$ cat src/rtl/hazard_scoreboard.sv
// Data-hazard scoreboard for the pipelined ARM core: tracks in-flight destination
// registers after decode and turns decode-stage sources into forward selects or stalls.
module hazard_scoreboard #(
    parameter int DEPTH    = 3,
    parameter int REG_W    = 4,
    parameter int LOAD_LAT = 1,
    parameter int FORWARD  = 1,
    parameter int FLUSH_N  = 1,
    parameter int PC_REG   = 15,
    parameter int CNT_W    = 16
) (
    input  logic                       clk,
    input  logic                       reset_n,
    input  logic                       id_valid,
    input  logic [REG_W-1:0]           id_rn,
    input  logic                       id_rn_used,
    input  logic [REG_W-1:0]           id_rm,
    input  logic                       id_rm_used,
    input  logic [REG_W-1:0]           id_rs,
    input  logic                       id_rs_used,
    input  logic                       id_wr_en,
    input  logic [REG_W-1:0]           id_wr_reg,
    input  logic                       id_is_load,
    input  logic                       flush,
    output logic                       stall,
    output logic [$clog2(DEPTH+1)-1:0] fwd_rn,
    output logic [$clog2(DEPTH+1)-1:0] fwd_rm,
    output logic [$clog2(DEPTH+1)-1:0] fwd_rs,
    output logic [CNT_W-1:0]           stall_cnt
);

    localparam int FW = $clog2(DEPTH+1);
    localparam logic [REG_W-1:0] PC_IDX = REG_W'(PC_REG);

    logic [DEPTH-1:0]            v_q, v_d;
    logic [DEPTH-1:0][REG_W-1:0] reg_q, reg_d;
    logic [DEPTH-1:0]            ld_q, ld_d;
    logic [CNT_W-1:0]            cnt_q, cnt_d;

    logic [FW:0] rn_res_s, rm_res_s, rs_res_s;
    logic        stall_s;

    // Returns {hazard, fwd_select}; the youngest matching entry decides, older ones are ignored.
    function automatic logic [FW:0] lookup_f(
        input logic [REG_W-1:0]            src,
        input logic                        used,
        input logic                        valid,
        input logic [DEPTH-1:0]            v,
        input logic [DEPTH-1:0][REG_W-1:0] regs,
        input logic [DEPTH-1:0]            ld
    );
        logic          haz;
        logic          found;
        logic [FW-1:0] fwd;
        haz   = 1'b0;
        found = 1'b0;
        fwd   = {FW{1'b0}};
        for (int i = 0; i < DEPTH; i++) begin
            if (!found && valid && used && v[i] && (regs[i] == src) && (src != PC_IDX)) begin
                found = 1'b1;
                if (FORWARD == 0) begin
                    haz = 1'b1;
                end else if (ld[i] && (i < LOAD_LAT)) begin
                    haz = 1'b1;
                end else begin
                    fwd = FW'(i + 1);
                end
            end else begin
                found = found;
            end
        end
        return {haz, fwd};
    endfunction

    // Source lookup, stall decision and forward selects (zero-cycle, from current entries).
    always_comb begin
        rn_res_s = lookup_f(id_rn, id_rn_used, id_valid, v_q, reg_q, ld_q);
        rm_res_s = lookup_f(id_rm, id_rm_used, id_valid, v_q, reg_q, ld_q);
        rs_res_s = lookup_f(id_rs, id_rs_used, id_valid, v_q, reg_q, ld_q);
        stall_s  = (rn_res_s[FW] | rm_res_s[FW] | rs_res_s[FW]) & ~flush;
        stall    = stall_s;
        if (stall_s) begin
            fwd_rn = {FW{1'b0}};
            fwd_rm = {FW{1'b0}};
            fwd_rs = {FW{1'b0}};
        end else begin
            fwd_rn = rn_res_s[FW-1:0];
            fwd_rm = rm_res_s[FW-1:0];
            fwd_rs = rs_res_s[FW-1:0];
        end
    end

    // Next scoreboard contents: shift toward the oldest slot, bubble on stall/flush.
    always_comb begin
        v_d      = v_q;
        reg_d    = reg_q;
        ld_d     = ld_q;
        v_d[0]   = id_valid & id_wr_en & (id_wr_reg != PC_IDX) & ~stall_s & ~flush;
        reg_d[0] = id_wr_reg;
        ld_d[0]  = id_is_load;
        for (int i = 1; i < DEPTH; i++) begin
            v_d[i]   = v_q[i-1] & ~(flush & (i < FLUSH_N));
            reg_d[i] = reg_q[i-1];
            ld_d[i]  = ld_q[i-1];
        end
        if (stall_s && (cnt_q != {CNT_W{1'b1}})) begin
            cnt_d = cnt_q + {{(CNT_W-1){1'b0}}, 1'b1};
        end else begin
            cnt_d = cnt_q;
        end
    end

    // State registers; reset clears every entry so a pending stall drops immediately.
    always_ff @(posedge clk or negedge reset_n) begin
        if (!reset_n) begin
            v_q   <= {DEPTH{1'b0}};
            reg_q <= '0;
            ld_q  <= {DEPTH{1'b0}};
            cnt_q <= {CNT_W{1'b0}};
        end else begin
            v_q   <= v_d;
            reg_q <= reg_d;
            ld_q  <= ld_d;
            cnt_q <= cnt_d;
        end
    end

    assign stall_cnt = cnt_q;

endmodule

$ cat config.mk
export PLATFORM = asap7
export DESIGN_NAME = hazard_scoreboard
export DESIGN_NICKNAME = d
export VERILOG_FILES = /design/src/rtl/hazard_scoreboard.sv
export SDC_FILE = /design/constraint.sdc
export NUM_CORES = 1
export LEC_CHECK = 0
export ABC_AREA = 1
export BUFFER_PORTS_ARGS = -buffer_cell BUFx2_ASAP7_75t_R
export CAP_MARGIN = 0
export CORE_AREA = 1 1 9.8 10.9
export CORNER = WC
export DETAILED_ROUTE_END_ITERATION = 10
export DIE_AREA = 0 0 10.8 11.9
export PLACE_DENSITY = 0.71
export SYNTH_ARGS = -nofsm -noshare
export SYNTH_HDL_FRONTEND = slang
export SYNTH_SLANG_ARGS = --single-unit
$ cat constraint.sdc
# times in ps, capacitances in fF
create_clock -name clk -period 570 [get_ports clk]
set_input_delay 57 -clock clk [delete_from_list [all_inputs] [get_ports clk]]
set_output_delay 57 -clock clk [all_outputs]
set_load 3 [all_outputs]
Word level (Yosys, flattened, before mapping)
Cells that the tools add are included.
W data, S select, Z words.
{"block": "word_totals", "mem_count": 0, "regBits": 32, "input_bits": 25, "word_cells": 102, "mem_bits_rw": 0, "latchBits": 0, "romBits": 0}
{"block": "op_classes", "shift": 0, "bitwise": 9, "add_sub_neg": 1, "n_eq_ne": 14, "muxes": 23, "magnitude_cmp": 0, "div": 0, "n_mul": 0, "n_reduce_logical": 49}
{"op": "$logic_and A1 B1 Y1", "n": 43}
{"op": "$eq A4 B4 Y1", "n": 9}
{"op": "$mux W2", "n": 10}
{"op": "$add A16 B1 Y16 const B", "n": 1}
{"op": "$ne A16 B16 Y1 const B", "n": 1}
{"op": "$ne A4 B4 Y1 const B", "n": 4}
{"op": "$mux W1", "n": 13}
{"op": "$logic_not A1 Y1", "n": 6}
{"op": "$and A1 B1 Y1", "n": 5}
{"op": "$not A1 Y1", "n": 2}
{"op": "$or A1 B1 Y1", "n": 2}

Longest topological paths before layout
Gate-level depths: netlist (run 1).
{"block": "depth", "ltp_word": 20, "ltp_mapped": 12, "depth_no_buf": 10}

Least setup slack after synthesis (run 1)
OpenSTA, ideal clock, no wires.
{"block": "synth_path", "path_kind": "reg-to-output", "startpoint": "reg reg_q, in the netlist reg_d[4]", "endpoint": "out fwd_rm[1]", "path_stages_with_launch": 10, "path_buffers": 2, "arrival_ps": 406.7, "path_slack_ps": 106.3, "required_time_ps": 513.0, "cell_sequence": "DFFASRHQNx1 -> BUFx6f -> XOR2x2 -> NAND2x2 -> NOR2x2 -> NAND2x2 -> INVx3 -> OAI21x1 -> BUFx6f -> AND2x4"}
{"block": "synth_between", "elab_chain_len": 19}
{"item": "start: declaration", "line_no": "36", "text": "logic [DEPTH-1:0][REG_W-1:0] reg_q, reg_d;"}
{"item": "start signal: assignment", "line_no": "122", "text": "reg_q <= reg_d;"}
{"item": "$eq A4 B4 Y1", "line_no": "59", "text": "if (!found && valid && used && v[i] && (regs[i] == src) && (src != PC_IDX)) begin"}
{"item": "$logic_and A1 B1 Y1 (2 in series)", "line_no": "59"}
{"item": "$mux W1", "line_no": "59"}
{"item": "$logic_not A1 Y1", "line_no": "59"}
{"item": "$logic_and A1 B1 Y1 (5 in series)", "line_no": "59"}
{"item": "$mux W1", "line_no": "59"}
{"item": "$logic_not A1 Y1", "line_no": "59"}
{"item": "$logic_and A1 B1 Y1 (5 in series)", "line_no": "59"}
{"item": "$mux W2", "line_no": "59"}
{"item": "$mux W2 *", "line_no": "82", "text": "if (stall_s) begin"}
{"item": "end: declaration", "line_no": "27", "text": "output logic [$clog2(DEPTH+1)-1:0] fwd_rm,"}
Every way passes the cells marked *; elsewhere a longest branch is shown, timed or not.

Worst setup path in the final report (run 1)
{"block": "layout_path", "startpoint": "reg reg_q, in the netlist reg_d[5]", "endpoint": "out stall"}
{"block": "layout_between", "elab_chain_len": 7}
{"item": "$eq A4 B4 Y1", "line_no": "59"}
{"item": "$logic_and A1 B1 Y1 (2 in series)", "line_no": "59"}
{"item": "$mux W1", "line_no": "59"}
{"item": "$or A1 B1 Y1", "line_no": "80", "text": "stall_s = (rn_res_s[FW] | rm_res_s[FW] | rs_res_s[FW]) & ~flush;"}
{"item": "$or A1 B1 Y1 *", "line_no": "80"}
{"item": "$and A1 B1 Y1 *", "line_no": "80"}
{"item": "end: declaration", "line_no": "25", "text": "output logic stall,"}
Marked as above.

==> impl_metrics.csv, run 1 <==
group,metric,value,unit
status,status,"complete, no violations",
sta,tightest_slew,227,ps
worst_setup_path,crit_arrival,486,ps
yosys,syn_avg_cell_area,0.137,um2
worst_setup_path,regToRegSetupSlack,68,ps
min_path,hp-class,"in -> reg",
sta,max_freq,1.84,GHz
cells_and_area,multi_input_area,24.8,um2
detailed_routing,wire_per_inst,1.63,um
cells_and_area,layout_common_cells,"BUFx2, DFFASRHQNx1, TIEHIx1",
worst_setup_path,cp_max_fo,6,
cells_and_area,utilization,56.6,%
cells_and_area,layout.area.seq,12.1,um2
sta,fin_crit_sh,95.2,%
yosys,synth_cell_type_count,32,
flow_run,drv_cap,0,
die,fp.dieW,10.8,um
sta,fin_ws,27.2,ps
detailed_routing,wl_m3,406,um
worst_setup_path,critPathRequiredTime,513,ps
cells_and_area,num_antenna_cells,0,
grt,grt_pass1_wl,1.23,mm
power,power_density,2050,mW/mm2
cells_and_area,syn_to_final_growth,16.9,%
die,rows,36,
clock_network,clkLatencyLatePin,75,ps
sta,hold_viol,0,
grt,grt_max_degree,33,
sta,slew_viol_final,0,
placed_design,gp_congestion,0.544,
clock_network,ctsHtreeMaxLevel,2,
worst_setup_path,r2r_cells,8,
detailed_routing,postRouteAntennaNets,0,
sta,rsz0062_at_grt,"no",
grt,grt_pass1_vias,2656,
placed_design,io_buffers,47,
power,leakage,530,nW
yosys,async_reset_ff_share,100,%
worst_setup_path,slowest_stage,"DFFASRHQNx1",
yosys,synth_cells,301,
detailed_routing,remaining_drc_errors,0,
worst_setup_path,crit-reg2reg-launch,"reg_d[5]",
clock_network,cts_buffers,5,
clock_network,root_buffer,"BUFx2",
clock_network,clk_path_buf_depth,2,
grt,overflow,0,
detailed_routing,wl_m2,250,um
cells_and_area,layout_commonest_cell,"BUFx2",
detailed_routing,drt-total-wl,750,um
sta,clock_skew,7.19,ps
cells_and_area,fin_nets,413,
detailed_routing,dr.pass1.iters,2,
worst_setup_path,startpoint_type,"flop",
grt,grtUsageTotal,7.61,%
worst_setup_path,path_class,"reg -> out",
sta,tns,0,ps
die,pin_count,48,
power,total_power,98.4,uW
die,initial_utilization,48.4,%
placed_design,dp_hpwl,611,um
yosys,yosysSeqAreaShare,29.5,%
clock_network,cts_tree,"built",
detailed_routing,num_vias,2670,
clock_network,ctsResizeCount,0,
worst_setup_path,reg2reg_to,"stall_cnt[9]",
cells_and_area,fillCellCount,485,
worst_setup_path,endpoint_kind,"output pin",
worst_setup_path,cp-endpoint,"stall",
clock_network,cts_sinks,32,
yosys,synth_warnings,1,
detailed_routing,vias_per_cell,5.80,
sta,min_period,543,ps
worst_setup_path,path_common_cell,"NOR2x1",
detailed_routing,drtIter0Drc,28,
sta,setup-violations-final,0,
detailed_routing,wl_m4,66,um
clock_network,clkTransAtPathRegs,45,ps
worst_setup_path,critPathMaxStageDelay,139,ps
placed_design,preCtsSetupSlack,46.8,ps
yosys,ys_ff_latch,32,
die,die_y,11.9,um
die,core,85.0,um2
worst_setup_path,crit_start,"reg_d[5]",
worst_setup_path,path_cells,"XOR2x2 -> NAND3x1 -> NOR2x1 -> NOR2x1 -> AOI21x1 -> BUFx3 -> BUFx2",
sta,slew_headroom,28.9,%
yosys,synth_ff_type,"DFFASRHQNx1",
yosys,synth_area,41.1,um2
power,vdd_ir_drop_max,0.793,mV
die,die_area,129,um2
cells_and_area,layout-drive-gt1-share,43.0,%
-- how the worst min path moves through the flow --
stage | startpoint | endpoint | slack [ps] | cells after the start
global placement | id_is_load | ld_q[0] | 66 | 1
CTS | id_wr_reg[0] | reg_d[4] | 2 | 2
floorplan | reset_n | ld_q[0] | 29 | 0
finish | id_wr_reg[1] | reg_d[5] | 5 | 2
global route | id_wr_reg[2] | reg_d[6] | -0.001 | 2
detailed placement | id_is_load | ld_q[0] | 65 | 1
-- sequential cells by signal, indices dropped and copies added (netlist names) --
register   count
reg_d          8
reg_q          4
v_q            3
stall_cnt     16
ld_q           1
-- per-stage QoR --
step / hold WS (ps) / instances / area (um2)
floorplan: 28.8 / 332 / 42.5
global placement: 65.8 / 439 / 46.3
detailed placement: 65.5 / 439 / 46.3
CTS: 2.47 / 457 / 47.8
global route: -0.00112 / 460 / 48.1
finish: 5.17 / 460 / 48.1
-- cell type report --
type,count,share of cell area [%]
Sequential cell,32,25.2
Inverter,43,4.40
Tap cell,72,4.36
Clock buffer,7,1.33
Timing Repair Buffer,65,10.2
Multi-Input combinational cell,209,51.6
Tie cell,32,2.91
-- timing repair --
item,4_1_cts,5_1_grt
hold buffers,5,0
endpoints found under the setup margin,6,1
pin swaps,2,0
hold endpoints to repair,5,0
setup buffers,6,3
-- cell families (layout without fill, tap and decap cells) --
| group | Yosys count | count (layout) | synth area share (%) |
|---|---|---|---|
| AOI/OAI and AO/OA | 57 | 57 | 16.2 |
| xor gates and xnor gates | 43 | 43 | 16.8 |
| buffers and inverters | 59 | 115 | 10.1 |
| DFF | 32 | 32 | 29.5 |
| other | 1 | 32 | 0.106 |
| and+or+nand+nor | 109 | 109 | 27.3 |
-- cells in the mapped netlist (8+ instances only) --
cell,n,area (um2)
DFFASRHQNx1,32,12.1
INVx1,31,1.36
OAI21x1,31,3.62
XOR2x2,29,4.65
NOR2x1,28,2.45
NAND2x1,27,2.36
AND2x2,16,1.40
XNOR2x2,14,2.25
OA21x2,10,1.02
AOI21x1,9,1.05
INVx2,8,0.467
-- power by group --
group | internal, mW | switching, mW | leakage [nW] | total (mW)
Combinational | 0.0142 | 0.0144 | 451 | 0.0291
Sequential | 0.0360 | 0.00231 | 68.5 | 0.0384
Clock | 0.0141 | 0.0168 | 9.90 | 0.0309
Total | 0.0643 | 0.0335 | 530 | 0.0984
-- per-layer routing --
metal / share of wire (%) / GRT usage (%) / vias to the layer above
M4: 8.8 / 2.40 / 30
M3: 54 / 17.1 / 120
M5: 3.5 / 1.62 / 0
M7: 0 / 0 / -
M2: 33 / 15.6 / 1448
M6: 0 / 0 / 0
M1: - / - / 1072
-- critical path, delay by kind of cell, from the launching register on --
kind | cells | cell delay (ps)
and+or+nand+nor | 3 | 78
xor gates and xnor gates | 1 | 68
AOI/OAI and AO/OA | 1 | 47
DFF | 1 | 139
buffers and inverters | 2 | 78
Note: power is estimated with default switching activity, not from simulation.
==> run 2, diff against run 1 <==
--- a/config.mk
+++ b/config.mk
@@ -6,7 +6,7 @@
 export NUM_CORES = 1
 export LEC_CHECK = 0
 export ABC_AREA = 1
-export BUFFER_PORTS_ARGS = -buffer_cell BUFx2_ASAP7_75t_R
+export BUFFER_PORTS_ARGS = -buffer_cell BUFx4_ASAP7_75t_R
 export CAP_MARGIN = 0
 export CORE_AREA = 1 1 9.8 10.9
 export CORNER = WC
==> impl_metrics.csv, run 2 (same netlist as run 1, synthesis figures left out) <==
group,metric,value,unit
worst_setup_path,crit-reg2reg-launch,"reg_d[6]",
flow_run,drv_cap,0,
sta,slew_viol_final,0,
worst_setup_path,cp-endpoint,"fwd_rn[1]",
clock_network,ctsHtreeMaxLevel,2,
cells_and_area,num_antenna_cells,0,
placed_design,gp_congestion,0.550,
placed_design,io_buffers,47,
detailed_routing,wl_m4,57,um
worst_setup_path,regToRegSetupSlack,55,ps
worst_setup_path,path_class,"reg -> out",
power,leakage,594,nW
detailed_routing,highest-signal-layer,"M5",
placed_design,dp_hpwl,615,um
worst_setup_path,r2r_cells,11,
detailed_routing,vias_per_cell,5.91,
worst_setup_path,slowest_stage,"DFFASRHQNx1",
die,rows,36,
worst_setup_path,path_cells,"BUFx6f -> BUFx3 -> XNOR2x2 -> NOR3x1 -> NAND2x1 -> NAND2x1 -> OAI21x1 -> AND3x1 -> BUFx4",
detailed_routing,postRouteAntennaNets,0,
worst_setup_path,path_common_cell,"NAND2x1",
sta,hold_viol,0,
min_path,hp-class,"in -> reg",
sta,clock_skew,11.2,ps
worst_setup_path,endpoint_kind,"output pin",
sta,tightest_slew,132,ps
sta,rsz0062_at_grt,"no",
detailed_routing,drt-total-wl,770,um
worst_setup_path,reg2reg_to,"stall_cnt[9]",
sta,min_period,546,ps
status,status,"complete, no violations",
grt,overflow,0,
clock_network,root_buffer,"BUFx2",
sta,tns,0,ps
cells_and_area,fillCellCount,478,
cells_and_area,syn_to_final_growth,20.8,%
clock_network,cts_sinks,32,
grt,grtUsageTotal,7.85,%
worst_setup_path,cpLargestDelayFamily,"buffers and inverters",
clock_network,cts_tree,"built",
worst_setup_path,startpoint_type,"flop",
placed_design,preCtsSetupSlack,58.1,ps
sta,slew_headroom,58.7,%
detailed_routing,wl_m2,258,um
detailed_routing,dr.pass1.iters,3,
die,initial_utilization,48.4,%
sta,max_freq,1.83,GHz
clock_network,clkTransAtPathRegs,45,ps
clock_network,clkLatencyLatePin,78,ps
sta,setup-violations-final,0,
worst_setup_path,crit_start,"reg_d[6]",
sta,fin_crit_sh,95.8,%
die,die_area,129,um2
detailed_routing,num_vias,2724,
worst_setup_path,crit_cells,9,
power,power_density,2040,mW/mm2
worst_setup_path,critPathMaxStageDelay,111,ps
worst_setup_path,worst-path-buf-inv,3,
die,pin_count,48,
detailed_routing,wire_per_inst,1.67,um
cells_and_area,layout-drive-gt1-share,43.2,%
die,fp.dieW,10.8,um
sta,fin_ws,24.0,ps
worst_setup_path,cp_max_fo,4,
detailed_routing,drtIter0Drc,43,
die,die_y,11.9,um
cells_and_area,layout_common_cells,"BUFx4, DFFASRHQNx1, TIEHIx1",
clock_network,clk_path_buf_depth,2,
detailed_routing,remaining_drc_errors,0,
cells_and_area,layout_commonest_cell,"BUFx4",
detailed_routing,wl_m3,426,um
worst_setup_path,crit_arrival,489,ps
cells_and_area,fin_nets,414,
grt,grt_pass1_vias,2729,
die,core,85.0,um2
worst_setup_path,critPathRequiredTime,513,ps
grt,grt_pass1_wl,1.26,mm
cells_and_area,largest_reg_flops,16,
clock_network,cts_buffers,5,
grt,grt_max_degree,33,
power,vdd_ir_drop_max,0.769,mV
-- run 2: cell count changes in the layout (fill, tap and decap cells not counted), sizes merged --
| cell | change |
|---|---|
| BUF | +1 |
-- run 2: how the worst min path moves through the flow --
| stage | startpoint | end | slack, ps | cells after the start |
|---|---|---|---|---|
| 4_1_cts | id_wr_reg[3] | reg_d[7] | 13 | 2 |
| 3_5_place_dp | id_is_load | ld_q[0] | 76 | 1 |
| 5_1_grt | id_wr_reg[3] | reg_d[7] | 7 | 2 |
| 2_1_floorplan | reset_n | ld_q[0] | 29 | 0 |
| 3_3_place_gp | id_is_load | ld_q[0] | 76 | 1 |
| 6_report | id_wr_reg[3] | reg_d[7] | 15 | 2 |
-- run 2: timing repair --
item / 4_1_cts / 5_1_grt
hold buffers: 6 / 0
pin swaps: 1 / 2
hold endpoints to repair: 31 / 0
endpoints found under the setup margin: 5 / 3
gates resized for setup: 1 / 0
setup buffers: 7 / 2
-- run 2: layout make-up --
class                   count  area [um2]  share of cell area, %
repair buffers             66        6.53                   13.1
flip-flops and latches     32        12.1                   24.4
tie cells                  32        1.40                   2.82
clock buffers               7       0.642                   1.29
multi-input cells         209        24.8                   49.9
inverters                  43        2.11                   4.25
well taps                  72        2.10                   4.22
-- run 2: metal layers --
metal	track usage [%]	vias to the layer above
M4	2.40	32
M1	-	1074
M2	15.5	1510
M3	18.1	108
M7	0	-
M5	1.76	0
M6	0	0
-- run 2: metrics by stage --
step                      hold slack (ps)  util, %  power, mW  cell area [um2]  instances
after floorplan                      28.8        -     0.0628             42.5        332
after global placement               76.5     56.0     0.0690             47.6        439
after detailed placement             76.4     56.0     0.0692             47.6        439
after CTS                            12.9     58.3      0.101             49.6        459
after global routing                 6.61     58.5      0.105             49.7        461
final                                15.2     58.5      0.101             49.7        461
-- run 2: power breakdown --
group | switching (mW) | internal, mW
combinational | 0.0147 | 0.0162
sequential | 0.00223 | 0.0360
clock | 0.0174 | 0.0141
==> run 3, diff against run 2 <==
--- a/config.mk
+++ b/config.mk
@@ -13,6 +13,7 @@
 export DETAILED_ROUTE_END_ITERATION = 10
 export DIE_AREA = 0 0 10.8 11.9
 export PLACE_DENSITY = 0.71
+export REMOVE_ABC_BUFFERS = 1
 export SYNTH_ARGS = -nofsm -noshare
 export SYNTH_HDL_FRONTEND = slang
 export SYNTH_SLANG_ARGS = --single-unit
==> impl_metrics.csv, run 3 (same netlist as run 1, synthesis figures left out) <==
group,metric,value,unit
clock_network,cts_buffers,5,
worst_setup_path,cpLargestDelayFamily,"flip-flops",
power,power_density,2040,mW/mm2
detailed_routing,remaining_drc_errors,0,
cells_and_area,layout.area.seq,12.1,um2
cells_and_area,fin_nets,412,
clock_network,root_buffer,"BUFx2",
min_path,min_to,"ld_q[0]",
worst_setup_path,path_common_cell,"NOR2x1",
worst_setup_path,path_class,"reg -> out",
min_path,hp-class,"in -> reg",
worst_setup_path,critPathRequiredTime,513,ps
status,status,"complete, no violations",
sta,slew_viol_final,0,
detailed_routing,wire_per_inst,1.65,um
sta,setup-violations-final,0,
placed_design,io_buffers,47,
cells_and_area,utilization,58.1,%
power,vdd_ir_drop_max,0.802,mV
grt,grt_pass1_wl,1.26,mm
sta,max_freq,1.82,GHz
sta,clock_skew,8.03,ps
worst_setup_path,regToRegSetupSlack,46,ps
grt,grt_max_degree,33,
cells_and_area,fillCellCount,511,
cells_and_area,multi_input_area,24.8,um2
sta,hold_slack,11.0,ps
die,pin_count,48,
worst_setup_path,r2r_cells,9,
die,die_area,129,um2
clock_network,clk_path_buf_depth,2,
worst_setup_path,cp_max_fo,5,
die,initial_utilization,48.4,%
clock_network,cts_sinks,32,
worst_setup_path,critPathMaxStageDelay,125,ps
worst_setup_path,crit_arrival,494,ps
clock_network,ctsHtreeMaxLevel,2,
sta,slew_headroom,58.1,%
cells_and_area,num_antenna_cells,0,
flow_run,drv_cap,0,
worst_setup_path,worst-path-buf-inv,2,
sta,fin_crit_sh,96.7,%
worst_setup_path,crit_cells,8,
detailed_routing,drtIter0Drc,40,
grt,grt_pass1_vias,2731,
clock_network,cts_tree,"built",
die,core,85.0,um2
placed_design,dp_hpwl,612,um
clock_network,clkTransAtPathRegs,48,ps
worst_setup_path,reg2reg_to,"stall_cnt[6]",
die,fp.dieW,10.8,um
grt,overflow,0,
detailed_routing,drt-total-wl,757,um
die,rows,36,
sta,tightest_slew,134,ps
cells_and_area,fin_cells,460,
power,leakage,582,nW
worst_setup_path,crit-reg2reg-launch,"reg_d[5]",
placed_design,dp.cells,436,
detailed_routing,postRouteAntennaNets,0,
placed_design,gp_congestion,0.545,
detailed_routing,dr.pass1.iters,2,
cells_and_area,largest_reg_flops,16,
min_path,hold_depth,2,
detailed_routing,vias_per_cell,5.84,
cells_and_area,layout-drive-gt1-share,43.3,%
cells_and_area,syn_to_final_growth,20.1,%
min_path,holdCritStartpoint,"id_is_load",
sta,hold_viol,0,
die,die_y,11.9,um
worst_setup_path,path_cells,"BUFx2 -> XOR2x2 -> NAND3x1 -> NOR2x2 -> NOR2x1 -> AOI21x1 -> NOR2x1 -> BUFx4",
detailed_routing,num_vias,2688,
clock_network,clkLatencyLatePin,76,ps
worst_setup_path,startpoint_type,"flop",
grt,grtUsageTotal,7.87,%
sta,min_period,551,ps
worst_setup_path,endpoint_kind,"output pin",
cells_and_area,layout_commonest_cell,"BUFx4",
worst_setup_path,slowest_stage,"DFFASRHQNx1",
cells_and_area,layout_common_cells,"BUFx4, DFFASRHQNx1, TIEHIx1",
## run 3: cell types whose count changed in the layout (fill, tap and decap cells not counted)
cell and delta:
AND3x1 -1, AND3x2 +1, BUFx10 -1, BUFx2 +2, BUFx3 -1, BUFx4 -1
BUFx4f +1, BUFx6f -3, BUFx8 +1, INVx4 +1
## run 3: area by class of cell
cell class | count | share of cell area (%)
inverter | 43 | 4.28
sequential | 32 | 24.5
clock buffer | 7 | 1.24
multi-input combinational | 209 | 50.2
timing repair buffer | 64 | 12.5
tie | 32 | 2.83
tap | 72 | 4.25
clock inverter | 1 | 0.177
## run 3: power breakdown
part           internal, mW  switching, mW
registers            0.0360        0.00272
clock network        0.0136         0.0179
logic                0.0160         0.0142
## run 3: routing by layer
metal | part of all wire [%] | routed length, um | GRT usage (%) | up-vias
M1 | - | - | - | 1071
M2 | 39 | 297 | 17.3 | 1485
M3 | 50 | 380 | 16.4 | 102
M4 | 6.3 | 48 | 2.43 | 30
M5 | 3.8 | 29 | 2.12 | 0
M6 | 0 | 0 | 0 | 0
M7 | 0 | 0 | 0 | -
## run 3: how the worst max path moves through the flow
stage / slack, ps / from / to
after floorplan: 41 / reg_d[4] / fwd_rn[1]
after global placement: 52 / reg_d[4] / stall_cnt[6]
after detailed placement: 40 / reg_d[4] / stall_cnt[3]
after CTS: 0.8 / reg_d[4] / fwd_rs[1]
after global routing: -0.07 / reg_d[5] / fwd_rm[0]
final: 19 / reg_d[5] / fwd_rm[0]
## run 3: repair_timing
action,in CTS,in global routing
endpoints found under the setup margin,4,3
gates resized for setup,1,4
hold buffers,6,0
pin swaps,1,2
hold endpoints to repair,37,0
setup buffers,8,2
## run 3: stage by stage
| step | power, mW | setup WS, ps | area [um2] | TNS [ps] |
|---|---|---|---|---|
| finish | 0.101 | 19.1 | 49.4 | 0 |
| global route | 0.105 | -0.0659 | 49.4 | -0.0659 |
| CTS | 0.101 | 0.842 | 49.1 | 0 |
| detailed placement | 0.0690 | 40.3 | 47.4 | 0 |
| global placement | 0.0688 | 52.0 | 47.4 | 0 |
| floorplan | 0.0596 | 40.6 | 40.4 | 0 |
